[src/rtl/hyperram_pkg.sv]
// Shared definitions for the HyperRAM port arbiter and its helpers.
//   ADDR_W / DATA_W / STRB_W : widths of the controller bus fields
//   state_t                  : arbiter FSM encoding (IDLE, WAIT)
package hyperram_pkg;

  localparam int ADDR_W = 32;
  localparam int DATA_W = 16;
  localparam int STRB_W = 2;

  typedef enum logic {
    IDLE = 1'b0,
    WAIT = 1'b1
  } state_t;

endpackage

[src/rtl/hyperram_arbiter_rr_picker.sv]
// rr_picker: combinational rotating priority encoder.
// Ports:
//   pend  in  NPORTS  candidate request bits
//   rr    in  IDXW    last served index; search starts at rr+1, rr is last
//   valid out 1       at least one candidate present
//   idx   out IDXW    chosen index (meaningful only when valid=1)
module rr_picker #(
  parameter int NPORTS = 2,
  parameter int IDXW   = (NPORTS > 1) ? $clog2(NPORTS) : 1
) (
  input  logic [NPORTS-1:0] pend,
  input  logic [IDXW-1:0]   rr,
  output logic              valid,
  output logic [IDXW-1:0]   idx
);

  logic [NPORTS-1:0] rot;
  int                step;
  int                sum;

  always_comb begin
    // Rotate so that bit 0 of rot corresponds to port rr+1 (mod NPORTS).
    rot   = NPORTS'({pend, pend} >> (int'(rr) + 1));
    valid = |rot;
    step  = 0;
    // Descending scan: the lowest set rotated bit wins.
    for (int k = NPORTS - 1; k >= 0; k--) begin
      if (rot[k]) step = k;
    end
    sum = int'(rr) + 1 + step;
    if (sum >= NPORTS) sum = sum - NPORTS;
    idx = IDXW'(sum);
  end

endmodule

[src/rtl/hyperram_arbiter.sv]
// hyperram_arbiter: shares the HyperRAM controller toggle-handshake port
// between NPORTS requesters with round-robin grant and optional lock.
//
// Handshake: every port (and the controller link) uses toggle req/ack.
// A request is outstanding while req != ack; the responder completes it by
// making ack equal to req again. The requester must hold its fields stable
// until its own ack toggles.
//
// Ports:
//   clk, reset                  clock, synchronous active-high reset
//   req/ack                     per-port request/acknowledge toggles
//   lock                        per-port ownership hold
//   as/we/linear_burst/a/d/ds   per-port transaction fields
//   q                           per-port registered read data
//   mem_req/mem_ack             controller request/acknowledge toggles
//   mem_as/we/linear_burst/a/d/ds  forwarded transaction fields
//   mem_q                       controller read data
//   busy                        transaction outstanding at the controller
//   owner                       last or current granted port
//   fsm_state                   FSM state, for observation
module hyperram_arbiter
  import hyperram_pkg::*;
#(
  parameter int NPORTS = 2,
  parameter int IDXW   = (NPORTS > 1) ? $clog2(NPORTS) : 1
) (
  input  logic                     clk,
  input  logic                     reset,
  input  logic [NPORTS-1:0]        req,
  output logic [NPORTS-1:0]        ack,
  input  logic [NPORTS-1:0]        lock,
  input  logic [NPORTS-1:0]        as,
  input  logic [NPORTS-1:0]        we,
  input  logic [NPORTS-1:0]        linear_burst,
  input  logic [ADDR_W*NPORTS-1:0] a,
  input  logic [DATA_W*NPORTS-1:0] d,
  input  logic [STRB_W*NPORTS-1:0] ds,
  output logic [DATA_W*NPORTS-1:0] q,
  output logic                     mem_req,
  input  logic                     mem_ack,
  output logic                     mem_as,
  output logic                     mem_we,
  output logic                     mem_linear_burst,
  output logic [ADDR_W-1:0]        mem_a,
  output logic [DATA_W-1:0]        mem_d,
  output logic [STRB_W-1:0]        mem_ds,
  input  logic [DATA_W-1:0]        mem_q,
  output logic                     busy,
  output logic [IDXW-1:0]          owner,
  output state_t                   fsm_state
);

  logic [NPORTS-1:0] pend;
  logic [NPORTS-1:0] eligible;
  logic [IDXW-1:0]   rr;
  logic              has_grant;
  logic              locked;
  logic              pick_valid;
  logic [IDXW-1:0]   pick_idx;

  assign pend = req ^ ack;

  // Lock only applies once owner really refers to a past grant.
  assign locked = has_grant && lock[owner];

  always_comb begin
    eligible = pend;
    if (locked) eligible = pend & (NPORTS'(1) << owner);
  end

  rr_picker #(
    .NPORTS (NPORTS),
    .IDXW   (IDXW)
  ) u_picker (
    .pend  (eligible),
    .rr    (rr),
    .valid (pick_valid),
    .idx   (pick_idx)
  );

  always_ff @(posedge clk) begin
    if (reset) begin
      ack              <= '0;
      q                <= '0;
      mem_req          <= 1'b0;
      mem_as           <= 1'b0;
      mem_we           <= 1'b0;
      mem_linear_burst <= 1'b0;
      mem_a            <= '0;
      mem_d            <= '0;
      mem_ds           <= '0;
      busy             <= 1'b0;
      owner            <= '0;
      rr               <= '0;
      has_grant        <= 1'b0;
      fsm_state        <= IDLE;
    end else begin
      case (fsm_state)
        IDLE: begin
          if (pick_valid) begin
            owner            <= pick_idx;
            has_grant        <= 1'b1;
            mem_as           <= as[pick_idx];
            mem_we           <= we[pick_idx];
            mem_linear_burst <= linear_burst[pick_idx];
            mem_a            <= a[pick_idx*ADDR_W +: ADDR_W];
            mem_d            <= d[pick_idx*DATA_W +: DATA_W];
            mem_ds           <= ds[pick_idx*STRB_W +: STRB_W];
            mem_req          <= ~mem_req;
            busy             <= 1'b1;
            fsm_state        <= WAIT;
          end
        end
        WAIT: begin
          // Completion; q is copied on writes too (value is don't-care).
          if (mem_ack == mem_req) begin
            q[owner*DATA_W +: DATA_W] <= mem_q;
            ack[owner]                <= ~ack[owner];
            busy                      <= 1'b0;
            rr                        <= owner;
            fsm_state                 <= IDLE;
          end
        end
        default: fsm_state <= IDLE;
      endcase
    end
  end

endmodule

[config.mk]
export PLATFORM = ihp-sg13g2
export DESIGN_NAME = hyperram_arbiter
export DESIGN_NICKNAME = d
export VERILOG_FILES = /design/src/rtl/hyperram_pkg.sv /design/src/rtl/hyperram_arbiter_rr_picker.sv /design/src/rtl/hyperram_arbiter.sv
export SDC_FILE = /design/constraint.sdc
export NUM_CORES = 1
export LEC_CHECK = 0
export ABC_AREA = 0
export BUFFER_PORTS_ARGS = -buffer_cell sg13g2_buf_2
export CORE_AREA = 18 18 208 136
export DETAILED_ROUTE_END_ITERATION = 6
export DIE_AREA = 0 0 226 154
export GPL_TIMING_DRIVEN = 0
export PLACE_DENSITY = 0.79
export SLEW_MARGIN = 40
export SYNTH_ARGS = -nofsm -noshare
export SYNTH_HDL_FRONTEND = slang
export SYNTH_HIERARCHICAL = 1
export SYNTH_SLANG_ARGS = --single-unit
[constraint.sdc]
create_clock -name clk -period 1.5 [get_ports clk]
set_input_delay 0.15 -clock clk [delete_from_list [all_inputs] [get_ports clk]]
set_output_delay 0.15 -clock clk [all_outputs]
set_load 0.02 [all_outputs]
After elaboration in Yosys (flattened, before gate mapping)
Cells that the tools add are included.
{ "totals": {"regBits": 93, "in_bits": 129, "out_inout_bits": 91, "word_cells": 67} }
{ "classes": {"n_addsub": 4, "magnitude_cmp": 4, "eq_ne": 3, "n_shift": 7, "mux": 24, "bitwise": 5, "n_reduce_logical": 6} }
{ "op_table": {"columns": ["operator", "count"], "rows": [
  ["$shiftx 64x7->32", 1],
  ["$neg 5->34", 1],
  ["$shift 16x34->32 const A", 1],
  ["$shiftx 16x34->32", 1],
  ["$bwmux 32", 1],
  ["$ge 32x3->1 const B", 1],
  ["$shiftx 32x6->16", 1],
  ["$mux 1", 18],
  ["$reduce_and 2->1", 3],
  ["$lt 1x2->1 const B", 2],
  ["$pmux 1 s2", 2],
  ["$shiftx 4x3->2", 1],
  ["$shr 4x2->2", 1],
  ["$add 2x1->3", 1],
  ["$not 1->1", 3],
  ["$add 1x1->2 const B", 1],
  ["$and 2x2->2", 1],
  ["$bwmux 2", 1],
  ["$logic_and 1x1->1", 2],
  ["$mux 2", 1],
  ["$ne 2x1->1 const B", 1],
  ["$ne 2x2->1 const B", 1],
  ["$reduce_or 2->1", 1],
  ["$shl 1x1->2 const A", 1],
  ["5 further kinds", 5]
]} }

Depth between registers and ports, before layout
Gate-level depths: netlist of the first run.
{ "logic_depth": {"depth_word": 12, "ltp_mapped": 10, "mapped_depth_nobuf": 8} }

Hierarchy
Netlist of the first run, hierarchy kept.
{ "modules_own_cells": {"columns": ["module", "instances", "cells_each", "area_each_um2"], "rows": [
  ["hyperram_arbiter", 1, 453, 8511.4],
  ["rr_picker", 1, 4, 38.1]
]} }

Least setup slack after synthesis of the first run
Ideal clock, no wire load.
{ "synth_path": {"path_type": "reg2reg", "from": "register owner", "to": "register mem_d[1]", "setup_ps": 126, "arrival_ps": 1140, "path_slack_ps": 234, "stages_incl_launch_ff": 10, "n_path_buf": 2, "period_less_slack_ps": 1266, "cell_sequence": "dfrbpq_1 -> nand3_1 -> and2_1 -> nand2b_1 -> a21oi_1 -> buf_2 -> buf_2 -> mux2_1 -> nor2_1 -> nor3_1"} }
{ "synth_between": {"elab_chain_len": 11, "word_cells_on_any_way": 16} }
{ "synth_lines": {"columns": ["element", "line", "text"], "rows": [
  ["start, declared", "hyperram_arbiter.sv:49", "output logic [IDXW-1:0] owner,"],
  ["start signal, assigned", "hyperram_arbiter.sv:101", "owner <= pick_idx;"],
  ["$mux 1 (implied by the code) (2 in series)", "hyperram_arbiter.sv:64", "assign locked = has_grant && lock[owner];"],
  ["$logic_and 1x1->1", "hyperram_arbiter.sv:64", null],
  ["$mux 2 *", "hyperram_arbiter.sv:68", "if (locked) eligible = pend & (NPORTS'(1) << owner);"],
  ["named net eligible[0]", "hyperram_arbiter.sv:54", "logic [NPORTS-1:0] eligible;"],
  ["$shr 4x2->2 *", "hyperram_arbiter_rr_picker.sv:23", "rot = NPORTS'({pend, pend} >> (int'(rr) + 1));"],
  ["$mux 1", "hyperram_arbiter_rr_picker.sv:28", "if (rot[k]) step = k;"],
  ["$mux 1 *", "hyperram_arbiter_rr_picker.sv:28", null],
  ["$add 2x1->3 *", "hyperram_arbiter_rr_picker.sv:30", "sum = int'(rr) + 1 + step;"],
  ["$ge 32x3->1 or $sub 1x1->1 (tied branches)", "hyperram_arbiter_rr_picker.sv:31", "if (sum >= NPORTS) sum = sum - NPORTS;"],
  ["$mux 1 *", "hyperram_arbiter_rr_picker.sv:31", null],
  ["named net pick_idx", "hyperram_arbiter.sv:59", "logic [IDXW-1:0] pick_idx;"],
  ["$shiftx 32x6->16 *", "hyperram_arbiter.sv:107", "mem_d <= d[pick_idx*DATA_W +: DATA_W];"],
  ["end signal, assigned", "hyperram_arbiter.sv:107", null],
  ["end, declared", "hyperram_arbiter.sv:45", "output logic [DATA_W-1:0] mem_d,"]
]} }
The timed path passes the listed nets; every way through them passes the cells marked *. The select of a mux whose other input is x is not followed.
A chain may end at the register's enable or synchronous reset.

Final worst setup path of the first run
{ "layout_path": {"from": "register mem_req", "to": "register q[28]"} }
{ "layout_between": {"elab_chain_len": 2} }
{ "layout_lines": {"columns": ["element", "line", "text"], "rows": [
  ["start, declared", "hyperram_arbiter.sv:39", "output logic mem_req,"],
  ["start signal, assigned", "hyperram_arbiter.sv:109", "mem_req <= ~mem_req;"],
  ["$eq 1x1->1", "hyperram_arbiter.sv:116", "if (mem_ack == mem_req) begin"],
  ["$reduce_and 2->1 (no source line)", null, null],
  ["end signal, assigned by index", "hyperram_arbiter.sv:117", "q[owner*DATA_W +: DATA_W] <= mem_q;"],
  ["end, declared", "hyperram_arbiter.sv:38", "output logic [DATA_W*NPORTS-1:0] q,"]
]} }
Every way passes these cells.

==> impl_metrics.csv, run 1 <==
group,metric,value,unit
floorplanning,fp-row-count,30,
final_layout,fill_cells,1164,
place,finalWeightedCongestion,0.583,
clocking,clk_pin_slew,0.03,ns
power_and_ir_drop,leakage,0.653,uW
power_and_ir_drop,p_switching,2370,uW
grt,gr-usage-all-layers,8.23,%
route,routedWlPerCell,26.8,microns
final_layout,diodes,0,
synthesis,synth-xor-area-share,0.679,%
power_and_ir_drop,seqPwrFrac,45.2,%
worst_setup_path,r2r_start,"mem_req",
min_path,hold_path.startpoint,"mem_q[11]",
route,drt_first_pass_iters,4,
synthesis,yosys-top-cells-area,"dfrbpq_1 53%, mux2_1 15%, nor2_1 9.5%",
worst_setup_path,start_kind,"flop",
synthesis,netlist_instances,457,
synthesis,synth_compound_area_share,0.849,%
route,drtIter0Drc,126,
synthesis,synth_flop_cell,"dfrbpq_1",
floorplanning,initial_core_util,39.8,%
timing,period_share,94.6,%
worst_setup_path,critPathLaunch,"mem_req",
floorplanning,die_width,226,microns
worst_setup_path,crit_chain,"xor2_1, nand3b_1, buf_8, buf_2, buf_16, buf_2, mux2_2",
final_layout,syn_to_final_growth,45.2,%
timing,fanout_violations,1,
timing,relSlewSlack,89.9,%
synthesis,synth_area,8550,sq um
place,post-dp-hpwl,18200,microns
synthesis,yosys_warnings,4,
synthesis,yosys.area.top_type_share,53.3,%
clocking,clock_path_buffers,2,
route,wl,22000,microns
final_layout,layout-drive-gt1-share,35.8,%
floorplanning,core,21500,sq um
worst_setup_path,critical-path-max-stage-delay,0.21,ns
route,via_per_inst,4.92,
clocking,cts_tree,"done",
power_and_ir_drop,pwr-share-clk,24.8,%
route,ant_nets,0,
synthesis,synth_comb_area_leader,"simple AND/OR/NAND/NOR gates",
clocking,htree_num_levels,4,
synthesis,ys_seq_elements,93,
worst_setup_path,crit_arrival,1.59,ns
timing,setup_slack,0.0817,ns
timing,slew_viol_final,0,
worst_setup_path,crit_slowest_cell,"dfrbpq_1",
floorplanning,io_pins,220,
run_status,violations,"fanout limit",
power_and_ir_drop,peakVddDrop,0.00829,V
worst_setup_path,path_max_fanout,8,
run_status,status,"finished, violations left",
final_layout,fin_nets,952,
floorplanning,fp.dieH,154,microns
timing,skew,0.00586,ns
power_and_ir_drop,switching_share,25.0,%
clocking,numCtsBuffers,17,
synthesis,yosysTopAreaCell,"dfrbpq_1",
clocking,cts_hold_buf,0,
worst_setup_path,path_common_cell,"buf_2",
min_path,hold_path.class,"in2reg",
timing,finalSetupTns,0,ns
timing,hold_viol,0,
timing,max_freq,0.705,GHz
synthesis,synthMuxAreaShare,18.8,%
worst_setup_path,crit_family,"buffers and inverters",
worst_setup_path,cp-end-kind,"flop",
route,drc,0,
floorplanning,n_tap_cell,0,
place,port_buffers,218,
timing,layout_min_cycle_time,1.42,ns
worst_setup_path,reg2reg_setup_slack,0.08,ns
floorplanning,die-area,34800,sq um
synthesis,yosysUniqueCellTypes,23,
worst_setup_path,worstSetupPathType,"reg2reg",
clocking,clock_latency,0.30,ns
grt,grt_max_degree,17,
clocking,cts_root_buffer,"buf_8",
power_and_ir_drop,p_int,7130,uW
grt,overflow,0,
power_and_ir_drop,p_total,9510,uW
power_and_ir_drop,p_per_area,766,nW/um^2
worst_setup_path,cp.required,1.67,ns
timing,finalSetupViolations,0,
power_and_ir_drop,comb_power_share,30.0,%
synthesis,avgSynthCellArea,18.7,sq um
clocking,cts.sinks,93,
worst_setup_path,critPathBufInv,4,
timing,worst_pin_slew,0.252,ns
synthesis,yosysSeqAreaShare,53.3,%
grt,grt_pass1_vias,4528,
synthesis,synth-simple-area-share,21.7,%
run,cap_violations,0,
place,post-place-ws,-0.354,ns
route,vias,4057,
grt,antenna_found_initial,0,
grt,grt_pass1_wl,32200,microns
-- cells in the final DEF (no fill, tap or decap), types with 2 or more instances in the layout --
cell,instances
a21oi_1,5
buf_1,34
buf_16,18
buf_2,239
buf_4,7
buf_8,9
dfrbpq_1,91
dfrbpq_2,2
inv_1,5
mux2_1,70
mux2_2,17
nand2_1,2
nand2b_1,2
nor2_1,112
nor2b_1,52
nor3_1,54
o21ai_1,2
tiehi,93
xnor2_1,2
xor2_1,2
-- worst min-delay path: cells and delay by family --
| family | cells | cell delay [ns] |
|---|---|---|
| AND/OR/NAND/NOR | 1 | 0.08 |
| multiplexers | 1 | 0.11 |
| buffers and inverters | 1 | 0.06 |
-- cell usage after synthesis (all sizes together) (2+ instances only) --
library cell	count
nor3	55
o21ai	2
nor2b	52
inv	2
nor2	112
nand2	2
a21oi	6
mux2	87
nand2b	2
dfrbpq	93
xor2	2
xnor2	2
buf	35
-- path summary, 6_finish.rpt --
check / end / cells after the start
worst max-delay path: q[28] / 7
worst min-delay path: q[11] / 3
worst max register to register: q[28] / 7
worst min register to register: has_grant / 2
-- per-layer routing --
metal / track usage, % / vias to the layer above / routed length [microns]
Metal3: 14.1 / 31 / 10300
Metal1: - / 2230 / -
Metal4: 0 / 0 / 170
Metal5: 0 / - / 0
Metal2: 19.4 / 1796 / 11600
-- kinds of logic (layout without fill, tap and decap cells) --
family,count (synthesis),count (layout)
flops,93,93
simple gates,227,227
xor+xnor,4,4
other cells,1,93
compound gates,8,8
buf+inv,37,312
mux,87,87
-- layout make-up --
class / instances / area, sq um / share of cell area [%]
Sequential cell: 93 / 4560 / 36.7
Multi-Input combinational cell: 326 / 3610 / 29.1
Timing Repair Buffer: 255 / 2410 / 19.4
Clock buffer: 17 / 749 / 6.03
Tie cell: 93 / 675 / 5.44
Buffer: 35 / 386 / 3.11
Clock inverter: 3 / 16.3 / 0.132
Inverter: 2 / 10.9 / 0.0877
-- sequential cells by signal (all words and copies together) (netlist names), 2 cells and up --
| signal | count |
|---|---|
| mem_d | 16 |
| mem_ds | 2 |
| q | 32 |
| ack | 2 |
| mem_a | 32 |
-- stage by stage --
step                std cells  instance area, sq um  hold WS [ns]  utilization, %
floorplan                 549                  9220         0.284               -
global placement          767                 11200         0.300            52.1
finish                    824                 12400         0.126            57.8
detailed placement        800                 11400         0.294            53.2
global route              824                 12400         0.102            57.8
CTS                       820                 12300         0.109            57.1
-- what timing repair did --
item | CTS | global route
endpoints found under the hold margin | 0 | 0
pin swaps | 0 | 2
gates resized for setup | 24 | 21
cloned | 0 | 0
setup endpoints to repair | 56 | 52
setup buffers | 0 | 4
-- power groups by stage --
stage	sequential, uW	clock (uW)	combinational [uW]
3_5_place_dp	4320	0	2660
2_1_floorplan	4600	0	1360
3_3_place_gp	4300	0	2530
4_1_cts	4300	2410	2760
5_1_grt	4340	2500	3100
6_report	4300	2360	2850
(Power assumes the default switching activity.)
==> inputs of run 2 (changes only) <==
CTS_CLUSTER_SIZE = 6   (was unset)
GPL_TIMING_DRIVEN = unset   (was 0)
PLACE_DENSITY = 0.81   (was 0.79)
clock period = 1.3 ns   (was 1.5 ns; I/O delays follow)
==> run 2 against run 1 <==
The flow still finishes with violations (fanout limit). Final cell count grew 0.24%. Combinational power grew 22%. Final area grew 2.1%. Clock power grew 14%. Sequential power grew 15%. Utilization grew 1.2 points. Sequential share of layout area shrank 0.76 points. Routed wire length shrank 5.6%. Worst setup slack lost 0.0094 ns. Clock skew shrank 0.00086 ns. Die area is the same. Critical path type unchanged. Largest power group unchanged. Highest routed layer unchanged.
==> impl_metrics.csv, run 2 (same netlist as run 1, synthesis figures left out) <==
group,metric,value,unit
run_status,status,"finished, violations left",
run_status,violations,"fanout limit",
clocking,cts.sinks,93,
floorplanning,io_pins,220,
timing,fanout_violations,1,
route,drt_first_pass_iters,4,
timing,rsz0062_at_grt,"yes",
final_layout,fin_area,12700,sq um
grt,grt_max_degree,17,
place,port_buffers,219,
worst_setup_path,path_max_fanout,8,
timing,layout_min_cycle_time,1.23,ns
final_layout,layout-drive-gt1-share,39.8,%
grt,gr-usage-all-layers,7.71,%
final_layout,multiInputGateArea,3780,sq um
grt,overflow,0,
clocking,cts_root_buffer,"buf_8",
clocking,numCtsBuffers,17,
final_layout,reg.largest.list,"mem_a: 32 flops, q: 32 flops, mem_d: 16 flops",
power_and_ir_drop,leakage,0.644,uW
timing,skew,0.00499,ns
final_layout,mostFrequentLayoutCells,"236 x buf_2, 99 x nor2_1, 93 x tiehi",
run,cap_violations,0,
floorplanning,core,21500,sq um
floorplanning,n_tap_cell,0,
worst_setup_path,start_kind,"flop",
power_and_ir_drop,p_total,11100,uW
power_and_ir_drop,peakVddDrop,0.0117,V
route,routedWlPerCell,25.2,microns
clocking,htree_num_levels,4,
final_layout,post-route-util,59.0,%
timing,max_freq,0.815,GHz
floorplanning,die_width,226,microns
route,vias,4057,
power_and_ir_drop,p_per_area,877,nW/um^2
clocking,clock_path_buffers,2,
final_layout,layout_commonest_cell,"buf_2",
final_layout,regArea,4560,sq um
route,drtIter0Drc,187,
clocking,clock_latency,0.29,ns
route,ant_nets,0,
floorplanning,initial_core_util,39.8,%
timing,hold_slack,0.109,ns
worst_setup_path,cp-end-kind,"flop",
final_layout,diodes,0,
final_layout,syn_to_final_growth,48.4,%
place,post-place-cells,796,
timing,hold_viol,0,
timing,finalSetupViolations,0,
worst_setup_path,worstSetupPathType,"reg2reg",
worst_setup_path,cp.required,1.47,ns
grt,grt_pass1_wl,30300,microns
route,drc,0,
grt,antenna_found_initial,0,
route,wl,20800,microns
timing,worst_pin_slew,0.204,ns
grt,grt_pass1_vias,4443,
clocking,cts_tree,"done",
timing,period_share,94.4,%
timing,slew_viol_final,0,
min_path,hold_path.class,"in2reg",
floorplanning,fp-row-count,30,
place,finalWeightedCongestion,0.584,
place,dpl_cell_area,11500,sq um
final_layout,fin_nets,954,
timing,relSlewSlack,91.9,%
floorplanning,die-area,34800,sq um
clocking,clk_pin_slew,0.03,ns
place,post-dp-hpwl,17400,microns
worst_setup_path,crit_arrival,1.40,ns
floorplanning,fp.dieH,154,microns
route,via_per_inst,4.91,
final_layout,fill_cells,1152,
final_layout,final_cells,826,
-- run 2: through the flow --
| stage | setup slack (ns) | setup TNS [ns] |
|---|---|---|
| after global placement | -0.0306 | -0.457 |
| after detailed placement | -0.0532 | -1.33 |
| after CTS | 0.0122 | 0 |
| after floorplan | 0.0343 | 0 |
| after global routing | -0.0167 | -0.113 |
| final | 0.0723 | 0 |
-- run 2: worst paths after layout --
check,from,endpoint,slack (ns),depth (start not counted)
worst max register to register,owner,mem_a[5],0.07,9
worst min register to register,busy,busy,0.31,2
worst max-delay path,owner,mem_a[5],0.07,9
worst min-delay path,mem_q[0],q[0],0.11,3
-- run 2: area by class of cell --
class	count	area share [%]
Clock buffer	17	5.91
Tie cell	93	5.32
Clock inverter	3	0.129
Inverter	2	0.0858
Sequential cell	93	36.0
Multi-Input combinational cell	326	29.8
Timing Repair Buffer	292	22.8
-- run 2: routing by layer --
layer	track usage, %	vias to the layer above	part of all wire [%]	wire length, microns
Metal1	-	2240	-	-
Metal5	0	-	0	0
Metal2	18.6	1780	55	11400
Metal3	12.8	37	44	9100
Metal4	0.102	0	1.2	258
-- run 2: what timing repair did --
action | CTS | global route
hold buffers | 0 | 0
setup endpoints to repair | 43 | 61
gates resized for setup | 5 | 52
setup buffers | 0 | 10
pin swaps | 0 | 8
-- run 2: worst max-delay path, cell delays in order (launching register included) --
cell      delay [ns]
dfrbpq_2        0.19
nand3_1         0.08
and2_1          0.11
nand2b_1        0.09
a21oi_2         0.12
buf_8           0.13
buf_8           0.10
mux2_1          0.16
nor2_1          0.08
nor3_2          0.04
-- run 2: where the power goes --
group	switching [uW]	internal, uW
sequential	214	4740
clock	838	1850
combinational	1690	1800
total	2740	8390
==> inputs of run 3 (changes only) <==
CORE_AREA = 22 22 212 140   (was 18 18 208 136)
DIE_AREA = 0 0 234 162   (was 0 0 226 154)
GPL_TIMING_DRIVEN = 0   (was unset)
==> run 3 against run 2 <==
The flow finishes with violations (fanout limit, setup timing). Sequential cell count stayed put. Worst setup slack got worse by 0.12 ns. Sequential power is essentially flat. Sequential share of layout area down 1.7 points. Final area rose by 4.9%. Critical path depth rose by 2. Highest routed layer unchanged.
==> impl_metrics.csv, run 3 (same netlist as run 1, synthesis figures left out) <==
group,metric,value,unit
run_status,status,"finished, violations left",
run_status,violations,"fanout limit, setup timing",
final_layout,syn_to_final_growth,55.7,%
route,drtIter0Drc,152,
place,post-place-cells,800,
route,wl_metal2,12800,microns
timing,hold_slack,0.106,ns
timing,finalSetupViolations,36,
route,routedWlPerCell,28.1,microns
grt,grt_pass1_wl,33600,microns
final_layout,fin_area,13300,sq um
clocking,htree_num_levels,4,
timing,hold_viol,0,
clocking,cts_tree,"done",
final_layout,diodes,0,
final_layout,reg.largest.list,"mem_a: 32 flops, q: 32 flops, mem_d: 16 flops",
clocking,cts_root_buffer,"buf_8",
floorplanning,core,22200,sq um
clocking,clock_path_buffers,2,
final_layout,mostFrequentLayoutCells,"228 x buf_2, 93 x tiehi, 90 x dfrbpq_1",
final_layout,layout-drive-gt1-share,44.5,%
grt,grt_max_degree,17,
final_layout,final_cells,832,
floorplanning,die_width,234,microns
power_and_ir_drop,p_per_area,889,nW/um^2
final_layout,fin_nets,960,
grt,overflow,0,
place,post-dp-hpwl,19000,microns
place,port_buffers,218,
timing,period_share,104,%
timing,worst_pin_slew,0.251,ns
clocking,clk_pin_slew,0.03,ns
timing,skew,0.00600,ns
final_layout,layout_commonest_cell,"buf_2",
power_and_ir_drop,leakage,0.667,uW
grt,antenna_found_initial,0,
power_and_ir_drop,peakVddDrop,0.0117,V
timing,slew_viol_final,0,
clocking,cts_hold_buf,0,
floorplanning,initial_core_util,38.5,%
floorplanning,die-area,37900,sq um
worst_setup_path,worstSetupPathType,"reg2reg",
timing,rsz0062_at_grt,"yes",
floorplanning,fp.dieH,162,microns
grt,use_metal3,13.4,%
min_path,hold_path.class,"in2reg",
clocking,cts.sinks,93,
grt,top_usage_layer,"Metal2",
floorplanning,n_tap_cell,0,
route,drc,0,
clocking,numCtsBuffers,17,
power_and_ir_drop,p_total,11800,uW
grt,use_metal2,19.2,%
timing,layout_min_cycle_time,1.35,ns
worst_setup_path,start_kind,"flop",
worst_setup_path,path_max_fanout,8,
route,route.metal3.wl,10400,microns
place,dpl_cell_area,11400,sq um
clocking,clock_latency,0.30,ns
timing,max_freq,0.743,GHz
floorplanning,fp-row-count,31,
route,ant_nets,0,
worst_setup_path,crit_arrival,1.51,ns
run,cap_violations,0,
timing,relSlewSlack,90.0,%
grt,metal4_usage,0,%
place,finalWeightedCongestion,0.597,
route,drt_first_pass_iters,4,
worst_setup_path,cp-end-kind,"flop",
worst_setup_path,cp.required,1.46,ns
timing,setup_slack,-0.0460,ns
route,wl,23400,microns
timing,fanout_violations,1,
floorplanning,io_pins,220,
grt,gr-usage-all-layers,8.00,%
route,vias,4132,
route,via_per_inst,4.97,
route,route.metal4.wl,158,microns
grt,grt_pass1_vias,4604,
[run 3: layout make-up]
class                   instances  area (sq um)
clock inverters                 3          16.3
plain buffers                  35           579
multi-input cells             326          3970
repair buffers                263          2750
tie cells                      93           675
inverters                       2          10.9
flip-flops and latches         93          4560
clock buffers                  17           749
fillers                      1150          8910
[run 3: critical path, cell delays in order (launching register included)]
cell and delay, ns:
dfrbpq_2 0.19, xor2_1 0.11, and2_1 0.13, nor2b_2 0.12, a21oi_1 0.04, buf_2 0.10, buf_16 0.09, buf_16 0.08
buf_16 0.08, mux2_1 0.15, nor2_2 0.05, nor3_2 0.08
[run 3: repair_timing]
action / 4_1_cts / 5_1_grt
cloned: 0 / 0
resized for setup: 75 / 82
setup buffers: 8 / 4
pin swaps: 6 / 10
setup endpoints to repair: 73 / 57
[run 3: final timing paths]
check / end / cells past startpoint / slack [ns] / startpoint
setup / recovery: mem_d[3] / 11 / -0.05 / ack[0]
hold / removal: q[12] / 3 / 0.11 / mem_q[12]
setup reg to reg: mem_d[3] / 11 / -0.05 / ack[0]
hold reg to reg: busy / 2 / 0.31 / busy
[run 3: per-stage QoR]
stage | setup TNS [ns] | utilization (%) | setup WS (ns)
after floorplan | 0 | - | 0.0343
after global placement | -4.84 | 50.4 | -0.141
after detailed placement | -24.53 | 51.5 | -0.558
after CTS | -0.0507 | 57.4 | -0.0282
after global routing | -2.81 | 59.9 | -0.0915
final | -0.563 | 59.9 | -0.0460
[run 3: where the power goes]
group          switching, uW  internal, uW  total (uW)
sequential               215          4740        4960
combinational           1940          2220        4160
clock                    877          1850        2720
[run 3: per-layer routing]
metal | part of all wire [%] | up-vias
Metal3 | 45 | 22
Metal1 | - | 2248
Metal2 | 55 | 1862
Metal4 | 0.67 | 0
Metal5 | 0 | -
